===== src/rtl/loader_pkg.sv =====
// Shared definitions for the boot-time instruction loader: FSM state encoding
// and the default start-of-frame marker.
package loader_pkg;

  typedef enum logic [2:0] {
    ST_IDLE = 3'd0,
    ST_LEN0 = 3'd1,
    ST_LEN1 = 3'd2,
    ST_DATA = 3'd3,
    ST_CHK  = 3'd4,
    ST_DONE = 3'd5,
    ST_ERR  = 3'd6
  } state_t;

  localparam logic [7:0] SOF_DEFAULT = 8'hA5;

endpackage


===== src/rtl/word_assembler.sv =====
// Collects four stream bytes into one little-endian 32-bit word; the first
// byte of a word lands in [7:0].
module word_assembler (
  input  logic        clk,
  input  logic        rst_n,
  input  logic [7:0]  byte_i,
  input  logic        strobe_i,
  input  logic        clear_i,
  output logic [31:0] word_o,
  output logic        word_valid_o
);

  logic [1:0]  cnt_q, cnt_d;
  logic [23:0] sr_q, sr_d;

  // The 4th byte is merged combinationally so the parent can register the
  // finished word on the same edge that accepts that byte.
  assign word_o       = {byte_i, sr_q};
  assign word_valid_o = strobe_i && (cnt_q == 2'd3);

  always_comb begin
    cnt_d = cnt_q;
    sr_d  = sr_q;
    if (clear_i) begin
      cnt_d = 2'd0;
    end else if (strobe_i) begin
      cnt_d = cnt_q + 2'd1;
      sr_d  = {byte_i, sr_q[23:8]};
    end
  end

  always_ff @(posedge clk) begin
    if (!rst_n) begin
      cnt_q <= 2'd0;
    end else begin
      cnt_q <= cnt_d;
    end
  end

  always_ff @(posedge clk) begin
    sr_q <= sr_d;
  end

endmodule


===== src/rtl/inst_loader.sv =====
// Framed byte-stream program loader: writes 32-bit words into instruction
// memory and holds the core in reset until a frame's checksum is verified.
module inst_loader
  import loader_pkg::*;
#(
  parameter logic [31:0] BASE_ADDR = 32'h0000_0000,
  parameter int          MAX_WORDS = 1024,
  parameter logic [7:0]  SOF_BYTE  = SOF_DEFAULT
) (
  input  logic        clk,
  input  logic        rst_n,
  input  logic [7:0]  in_data,
  input  logic        in_valid,
  output logic        in_ready,
  output logic        load_en,
  output logic [31:0] Inst_addr_load,
  output logic [31:0] Inst_load,
  output logic        core_rst_n,
  output logic        busy,
  output logic        done,
  output logic        err
);

  localparam logic [15:0] MAX_W16 = 16'(MAX_WORDS);

  state_t      state_q, state_d;
  logic        in_ready_q;
  logic [15:0] len_q;
  logic [15:0] idx_q;
  logic [7:0]  xor_q;
  logic        load_en_q;
  logic [31:0] addr_q;
  logic [31:0] data_q;
  logic        busy_q, done_q, err_q, core_rst_n_q;

  logic        acc;
  logic        sof_acc;
  logic        data_strobe;
  logic [15:0] len_n;
  logic        last_word;
  logic [31:0] word;
  logic        word_valid;

  assign acc         = in_valid && in_ready_q;
  assign data_strobe = acc && (state_q == ST_DATA);
  assign len_n       = {in_data, len_q[7:0]};
  assign last_word   = (idx_q == (len_q - 16'd1));

  word_assembler u_asm (
    .clk          (clk),
    .rst_n        (rst_n),
    .byte_i       (in_data),
    .strobe_i     (data_strobe),
    .clear_i      (sof_acc),
    .word_o       (word),
    .word_valid_o (word_valid)
  );

  always_comb begin
    state_d = state_q;
    sof_acc = 1'b0;
    unique case (state_q)
      ST_IDLE, ST_DONE, ST_ERR: begin
        if (acc && (in_data == SOF_BYTE)) begin
          state_d = ST_LEN0;
          sof_acc = 1'b1;
        end
      end
      ST_LEN0: if (acc) state_d = ST_LEN1;
      ST_LEN1: begin
        if (acc) begin
          if (len_n > MAX_W16)      state_d = ST_ERR;
          else if (len_n == 16'd0) state_d = ST_CHK;
          else                     state_d = ST_DATA;
        end
      end
      ST_DATA: if (word_valid && last_word) state_d = ST_CHK;
      ST_CHK: begin
        if (acc) state_d = (in_data == xor_q) ? ST_DONE : ST_ERR;
      end
      default: state_d = ST_IDLE;
    endcase
  end

  always_ff @(posedge clk) begin
    if (!rst_n) begin
      state_q      <= ST_IDLE;
      in_ready_q   <= 1'b0;
      len_q        <= 16'd0;
      idx_q        <= 16'd0;
      xor_q        <= 8'd0;
      load_en_q    <= 1'b0;
      addr_q       <= 32'd0;
      data_q       <= 32'd0;
      busy_q       <= 1'b0;
      done_q       <= 1'b0;
      err_q        <= 1'b0;
      core_rst_n_q <= 1'b0;
    end else begin
      state_q    <= state_d;
      in_ready_q <= 1'b1;
      load_en_q  <= word_valid;
      if (word_valid) begin
        addr_q <= BASE_ADDR + {14'd0, idx_q, 2'b00};
        data_q <= word;
        idx_q  <= idx_q + 16'd1;
      end
      if (sof_acc) begin
        idx_q <= 16'd0;
        xor_q <= 8'd0;
      end else if (acc && (state_q inside {ST_LEN0, ST_LEN1, ST_DATA})) begin
        xor_q <= xor_q ^ in_data;
      end
      if (acc && (state_q == ST_LEN0)) len_q[7:0]  <= in_data;
      if (acc && (state_q == ST_LEN1)) len_q[15:8] <= in_data;
      // Flags decode the next state so they rise together with the transition.
      busy_q       <= state_d inside {ST_LEN0, ST_LEN1, ST_DATA, ST_CHK};
      done_q       <= (state_d == ST_DONE);
      err_q        <= (state_d == ST_ERR);
      core_rst_n_q <= (state_d == ST_DONE);
    end
  end

  assign in_ready       = in_ready_q;
  assign load_en        = load_en_q;
  assign Inst_addr_load = addr_q;
  assign Inst_load      = data_q;
  assign core_rst_n     = core_rst_n_q;
  assign busy           = busy_q;
  assign done           = done_q;
  assign err            = err_q;

endmodule


===== config.mk =====
export PLATFORM = ihp-sg13g2
export DESIGN_NAME = inst_loader
export DESIGN_NICKNAME = d
export VERILOG_FILES = /design/src/rtl/loader_pkg.sv /design/src/rtl/word_assembler.sv /design/src/rtl/inst_loader.sv
export SDC_FILE = /design/constraint.sdc
export NUM_CORES = 1
export LEC_CHECK = 0
export ABC_AREA = 0
export BUFFER_PORTS_ARGS = -buffer_cell sg13g2_buf_2
export CAP_MARGIN = 20
export CORE_ASPECT_RATIO = 0.8
export CORE_MARGIN = 20
export CORE_UTILIZATION = 58
export DETAILED_ROUTE_END_ITERATION = 7
export PLACE_DENSITY_LB_ADDON = 0.12
export SLEW_MARGIN = 25
export SYNTH_ARGS = -nofsm -noshare
export SYNTH_HDL_FRONTEND = slang
export SYNTH_SLANG_ARGS = --single-unit

===== constraint.sdc =====
create_clock -name clk -period 2.1 [get_ports clk]
set_clock_uncertainty 0.2 [all_clocks]
set_input_delay 0.42 -clock clk [delete_from_list [all_inputs] [get_ports clk]]
set_output_delay 0.42 -clock clk [all_outputs]
set_load 0.05 [all_outputs]

==> flow_summary.toml, run 1 <==
[clock_network]
htree_levels = 5
clockBufferDepth = 3
cts-root-buf = "buf_8"
clkTransAtPathRegs_ns = 0.02
cts_resized = 0
clkSinkCount = 122
numCtsBuffers = 49
cts_tree = "done"
clk_latency_ns = 0.36

[power_and_ir_drop]
p_sw_w = 0.001017
pwr-share-comb_pct = 2.5
clock_power_share_pct = 48.6
switching_share_pct = 15.69
p_seq_share_pct = 48.9
p_int_w = 0.005460
power.leakage_nw = 384.9
peakVddDrop_mv = 4.836
power_density_nw_per_um2 = 460.6

[cells_and_area]
num_antenna_cells = 0
nets = 896
area_growth_pct = 26.01
layout-drive-gt1-share_pct = 13.39
fillers = 795
final_cell_mix = "dfrbpq_1, tiehi, nand2_1"

[setup_path]
timing.critical_path.buf_inv = 4
r2r_slack_ns = 0.13
r2r_cells = 7
crit_type = "flop to flop"
slowest_stage = "nand3b_1"
worst-endpoint-arrival_ns = 2.01
cp_common_cell = "buf_1"
r2r-start = "state_q[1]"
crit_path_start_kind = "flop"
critPathTopFamily = "buffers and inverters"
slowest_delay_ns = 0.37
end_kind = "flop"
crit_fanout = 8
crit_chain = "nand3b_1 > buf_1 > buf_1 > buf_1 > buf_1 > o21ai_1 > a21oi_1"
required_ns = 2.14
r2r-end = "Inst_load[30]"

[global_routing]
antenna_found_initial = 0
grt_remaining_overflow = 0
grt_pass1_vias = 5211
grt_max_degree = 17
grt_pass1_wl_um = 34380
gr-usage-all-layers_pct = 9.267

[detailed_routing]
remaining_drc_errors = 0
ant_nets = 0
drtIter0Drc = 242
vias_per_cell = 5.524
wl_metal4_um = 513
wl_per_cell_um = 24.12
metal2Wirelength_um = 11340
wl_metal3_um = 9595
drt_pass1_iterations = 4
routed_wirelength_um = 21450
vias = 4911

[hold_path]
min_path_type = "input pin to flop"
hold_path_end = "Inst_load[26]"
hp-start = "in_data[2]"
hold_path_depth = 3

[sta]
slew_headroom_pct = 84.74
rsz0062_at_grt = "false"
whs_ns = 0.06982
setup_tns_ns = 0
maxSlewViolCount = 0
post-route-min-period_ns = 1.969
drv_fanout = 1
fmax_ghz = 0.5079
hold_viol = 0
finalSetupViolations = 0
worstMarginPinSlew_ns = 0.3825
timing.final.crit_share_pct = 93.75

[floorplanning]
core_um2 = 18700
die_area_um2 = 32010
start_util_pct = 59.70
row_count = 32
die_y_um = 164.1
die_x_um = 195.1
pin_count = 81
nWellTaps = 0

[logic_synthesis]
yosysWarnings = 1
synth.distinct_cells = 34
ys_seq_area_share_pct = 53.55
synthCells = 653
ys.flop_type = "dfrbpq_1"
syn_avg_cell_area_um2 = 17.09
netlist_area_um2 = 11160
synth-seq-cells = 122

[outcome]
violations = "fanout limit"
status = "finished, violations left"

[place]
dp_hpwl_um = 15840
place_congestion = 0.5303
portBuffers = 64

[run]
max-cap-violations = 0
-- flip-flops by register name, summed over array words and instances (netlist names) --
signal / count
Inst_addr_load: 16
Inst_load: 32
busy: 1
core_rst_n: 1
err: 1
idx_q: 16
in_ready: 1
len_q: 16
load_en: 1
state_q: 3
u_asm.cnt_q: 2
u_asm.sr_q: 24
xor_q: 8
-- per-stage QoR --
| step | power [W] | util (%) | instances | area (um2) | setup slack, ns |
|---|---|---|---|---|---|
| 6_report | 0.006477 | 75.22 | 889 | 14060 | 0.1312 |
| 5_1_grt | 0.006631 | 75.22 | 889 | 14060 | 0.02123 |
| 4_1_cts | 0.006487 | 75.22 | 889 | 14060 | 0.1668 |
| 3_5_place_dp | 0.003344 | 66.92 | 833 | 12510 | 0.07459 |
| 3_3_place_gp | 0.003340 | 66.92 | 833 | 12510 | 0.1892 |
| 2_1_floorplan | 0.003317 | - | 789 | 12150 | 0.2336 |
-- power groups by stage --
stage	logic, W	clock network (W)	registers [W]
after floorplan	0.000122	0	0.00320
after global placement	0.000147	0	0.00319
after detailed placement	0.000150	0	0.00319
after CTS	0.000152	0.00317	0.00317
after global routing	0.000177	0.00329	0.00317
final	0.000160	0.00315	0.00317
-- final cells by class --
cell class                 count  area, um2  share of cell area [%]
sequential                   122       5977                   42.50
multi-input combinational    441       4480                   31.85
clock buffer                  49       1504                   10.70
tie                          138       1002                   7.122
timing repair buffer         120      997.9                   7.096
inverter                      13      70.76                  0.5032
clock inverter                 6      32.66                  0.2322
-- cell families (layout without fill, tap and decap cells) --
family	after synthesis	count (layout)	synth area share, %
mux	28	28	4.552
xor+xnor	53	53	6.893
buf+inv	88	188	6.178
other cells	2	138	0.1301
simple gates	227	227	17.74
compound gates	133	133	10.96
flops	122	122	53.55
-- cell usage after synthesis, types with 10 or more instances --
library cell	n	area, um2
nand2_1	86	624.2
a21oi_1	71	644.1
mux2_1	28	508.0
o21ai_1	58	526.2
dfrbpq_1	122	5977
nand3_1	12	108.9
xnor2_1	20	290.3
nor2_1	51	370.1
buf_1	57	413.7
buf_2	12	108.9
nand4_1	11	119.8
xor2_1	33	479.0
nor2b_1	10	90.72
inv_1	13	70.76
-- worst max-delay path by stage --
stage | slack (ns) | from | depth (start not counted) | to
after floorplan | 0.23 | in_data[3] | 8 | busy
after global routing | 0.02 | len_q[0] | 7 | core_rst_n
after global placement | 0.19 | in_valid | 9 | Inst_load[27]
final | 0.13 | state_q[1] | 7 | Inst_load[30]
after CTS | 0.17 | len_q[0] | 7 | core_rst_n
after detailed placement | 0.07 | in_valid | 9 | Inst_load[27]
-- timing repair --
item | CTS | global route
setup buffers | 0 | 0
hold endpoints to repair | 1 | 0
hold buffers | 1 | 0
-- worst min-delay path, cell delays in order --
cell     delay [ns]
buf_2          0.08
nand2_1        0.04
a21oi_1        0.05
-- per-layer routing --
metal	part of all wire, %	track usage (%)	vias to the layer above
Metal3	45	14.75	95
Metal5	0	0	-
Metal1	-	-	2609
Metal4	2.4	0	0
Metal2	53	23.46	2207
No activity file was read; power rests on OpenSTA's default activity.
==> run 2: changes to the inputs <==
- CORE_UTILIZATION: 58 -> 35
==> flow_summary.toml, run 2 (synthesized netlist as in run 1, its figures left out) <==
[global_routing]
grt_pass1_wl_um = 34830
grt_max_degree = 17
grt_remaining_overflow = 0
grt_pass1_vias = 5090
gr-usage-all-layers_pct = 6.323
antenna_found_initial = 0

[floorplanning]
core_um2 = 30870
row_count = 41
die_x_um = 239.6
die_y_um = 199.7
die_area_um2 = 47860
start_util_pct = 36.15
nWellTaps = 0
pin_count = 81

[clock_network]
clkTransAtPathRegs_ns = 0.03
cts-root-buf = "buf_8"
clockBufferDepth = 3
clk_latency_ns = 0.37
clkSinkCount = 122
htree_levels = 5
cts_resized = 0
numCtsBuffers = 49
cts_tree = "done"

[power_and_ir_drop]
total_power_w = 0.006503
power_density_nw_per_um2 = 458.1
peakVddDrop_mv = 17.39
power.leakage_nw = 1113

[cells_and_area]
multiInputGateArea_um2 = 4480
largest_reg_flops = 32
fillers = 1873
layout-drive-gt1-share_pct = 13.87
area_growth_pct = 27.20
utilization_pct = 45.98
seqCellArea_um2 = 5977
nets = 908
final_cell_mix = "dfrbpq_1, tiehi, nand2_1"
fin_cells = 901
num_antenna_cells = 0

[detailed_routing]
remaining_drc_errors = 0
routed_wirelength_um = 22440
wl_per_cell_um = 24.90
drtIter0Drc = 170
ant_nets = 0
vias = 4819
drt_pass1_iterations = 4
vias_per_cell = 5.349

[sta]
fmax_ghz = 0.5377
drv_fanout = 1
hold_viol = 0
setup_slack_ns = 0.2404
worstMarginPinSlew_ns = 0.3124
post-route-min-period_ns = 1.860
whs_ns = 0.08757
slew_headroom_pct = 87.54
timing.final.crit_share_pct = 88.55
maxSlewViolCount = 0
rsz0062_at_grt = "false"
finalSetupViolations = 0

[setup_path]
r2r_slack_ns = 0.24
crit_fanout = 5
slowest_delay_ns = 0.24
crit_chain = "nand4_1 > buf_1 > nor2_2 > o21ai_1 > nor4_1 > nand4_1 > o21ai_1 > and2_1"
slowest_stage = "nand4_1"
required_ns = 2.14
worst-endpoint-arrival_ns = 1.90
r2r-start = "in_ready"
r2r-end = "core_rst_n"
crit_type = "flop to flop"
end_kind = "flop"
timing.critical_path.buf_inv = 1
critPathTopFamily = "simple AND/OR/NAND/NOR gates"
crit_path_start_kind = "flop"
r2r_cells = 8

[outcome]
violations = "fanout limit"
status = "finished, violations left"

[run]
max-cap-violations = 0

[hold_path]
hold_path_depth = 3
min_path_type = "input pin to flop"
hold_path_end = "len_q[8]"
hp-start = "in_data[0]"

[place]
dp_hpwl_um = 17190
dp_cells = 839
portBuffers = 64
pre_cts_slack_ns = -0.01493
place_congestion = 0.5036
==> run 2: timing repair <==
action | in CTS | in global routing
endpoints found under the hold margin | 1 | 0
setup buffers | 0 | 6
setup endpoints to repair | 0 | 2
hold buffers | 1 | 0
==> run 2: through the flow <==
step	instance area [um2]	setup TNS [ns]
global route	14200	0
finish	14200	0
CTS	14130	0
global placement	12580	0
floorplan	12150	0
detailed placement	12580	-0.02029
==> run 2: how the worst max path moves through the flow <==
| stage | start | end | slack [ns] | cells past startpoint |
|---|---|---|---|---|
| after detailed placement | in_valid | core_rst_n | -0.01 | 9 |
| after global placement | in_valid | err | 0.05 | 9 |
| after floorplan | in_data[3] | busy | 0.23 | 8 |
| after CTS | len_q[0] | core_rst_n | 0.12 | 8 |
| after global routing | state_q[2] | core_rst_n | 0.09 | 7 |
| final | in_ready | core_rst_n | 0.24 | 8 |
==> run 2: area by class of cell <==
cell class                 count  share of cell area, %
tie                          138                  7.055
multi-input combinational    441                  31.56
inverter                      13                 0.4985
clock buffer                  49                  10.60
sequential                   122                  42.10
clock inverter                 6                 0.2301
timing repair buffer         132                  7.963
==> run 2: per-layer routing <==
metal   global-route usage (%)  routed length (um)
Metal4                       0                 172
Metal5                       0                  32
Metal2                   14.11               11370
Metal3                   11.45               10870
==> run 2: tightest hold or removal path, delay by kind of cell <==
kind	cells	cell delay [ns]
simple gates	1	0.04
compound gates	1	0.05
buf+inv	1	0.10
==> run 2: report_power, final <==
group          switching, W  internal, W
Sequential       0.00000645      0.00316
Clock              0.000911      0.00226
Combinational      0.000123    0.0000382
Total               0.00104      0.00546
==> run 3: changes to the inputs <==
- CELL_PAD_IN_SITES_DETAIL_PLACEMENT: unset -> 1
- CELL_PAD_IN_SITES_GLOBAL_PLACEMENT: unset -> 1
- CORE_UTILIZATION: 35 -> 45
==> flow_summary.toml, run 3 (synthesized netlist as in run 1, its figures left out) <==
[outcome]
status = "finished, violations left"
violations = "fanout limit"

[floorplanning]
start_util_pct = 46.68
die_y_um = 180.9
core_um2 = 23910
nWellTaps = 0
die_area_um2 = 39080
die_x_um = 216.1
pin_count = 81
row_count = 36

[setup_path]
cp-startpoint = "state_q[2]"
r2r_cells = 6
crit_type = "flop to flop"
crit_fanout = 8
required_ns = 2.15
end_kind = "flop"
r2r-start = "state_q[2]"
worst-endpoint-arrival_ns = 1.96
r2r_slack_ns = 0.19
crit_path_start_kind = "flop"

[cells_and_area]
num_antenna_cells = 0
layout-drive-gt1-share_pct = 13.46
area_growth_pct = 26.82
largest_reg_flops = 32
final_cell_mix = "dfrbpq_1, tiehi, nand2_1"
utilization_pct = 59.21
design_area_um2 = 14150
nets = 906

[clock_network]
clkSinkCount = 122
numCtsBuffers = 49
htree_levels = 5
cts_resized = 0
clk_latency_ns = 0.37
clockBufferDepth = 3
clkTransAtPathRegs_ns = 0.02
cts_tree = "done"
cts-root-buf = "buf_8"

[detailed_routing]
remaining_drc_errors = 0
routed_wirelength_um = 24360
wl_metal3_um = 11180
drt_pass1_iterations = 4
wl_metal4_um = 575
vias = 5008
wl_per_cell_um = 27.10
vias_per_cell = 5.571
drtIter0Drc = 155
ant_nets = 0
metal2Wirelength_um = 12600

[sta]
slew_headroom_pct = 84.38
worstMarginPinSlew_ns = 0.3917
timing.final.crit_share_pct = 90.97
post-route-min-period_ns = 1.910
whs_ns = 0.05604
maxSlewViolCount = 0
setup_tns_ns = 0
finalSetupViolations = 0
drv_fanout = 1
hold_viol = 0
fmax_ghz = 0.5235
rsz0062_at_grt = "false"

[power_and_ir_drop]
peakVddDrop_mv = 9.383
total_power_w = 0.006503
power_density_nw_per_um2 = 459.4
power.leakage_nw = 603.3

[hold_path]
hold_path_depth = 3
min_path_type = "input pin to flop"
hp-start = "in_data[2]"

[global_routing]
gr-usage-all-layers_pct = 8.401
grt_max_degree = 17
grt_remaining_overflow = 0
grt_pass1_vias = 5460
antenna_found_initial = 0
grt_pass1_wl_um = 37840

[place]
placement.cell_area_um2 = 12550
portBuffers = 64
place_congestion = 0.5146
dp_hpwl_um = 18470

[run]
max-cap-violations = 0
==> run 3: per-layer routing <==
layer | part of all wire, % | GRT usage [%] | up-vias
Metal1 | - | - | 2629
Metal2 | 52 | 20.01 | 2291
Metal3 | 46 | 14.07 | 88
Metal5 | 0 | 0 | -
Metal4 | 2.4 | 0.2029 | 0
==> run 3: area by class of cell <==
class                   count  area (um2)
clock buffers              49        1504
clock inverters             6       32.66
fillers                  1562        9752
inverters                  13       70.76
multi-input cells         441        4480
flip-flops and latches    122        5977
tie cells                 138        1002
repair buffers            130        1089
==> run 3: worst paths after layout <==
path | to
min reg2reg | Inst_load[2]
max reg2reg | u_asm.sr_q[15]
min | Inst_load[26]
max | u_asm.sr_q[15]
==> run 3: stage by stage <==
step,worst slack [ns],instances
final,0.1896,899
after global routing,0.01317,899
after CTS,0.07452,895
after detailed placement,0.07927,839
after global placement,0.1543,839
after floorplan,0.2336,789
==> run 3: power breakdown <==
group          switching, W  internal [W]  total, W
clock              0.000906       0.00226   0.00317
combinational      0.000125     0.0000379  0.000163
sequential       0.00000824       0.00316   0.00317
total               0.00104       0.00546   0.00650
==> run 3: critical path, cell delays in order (launching register included) <==
cell and delay, ns:
dfrbpq_1 0.25, nand3b_1 0.37, buf_1 0.26, nor2_1 0.08
buf_1 0.15, buf_1 0.26, mux2_1 0.22
==> run 3: repair_timing <==
item | 4_1_cts | 5_1_grt
endpoints found under the setup margin | 0 | 3
setup buffers | 0 | 4
endpoints found under the hold margin | 1 | 0
hold buffers | 1 | 0
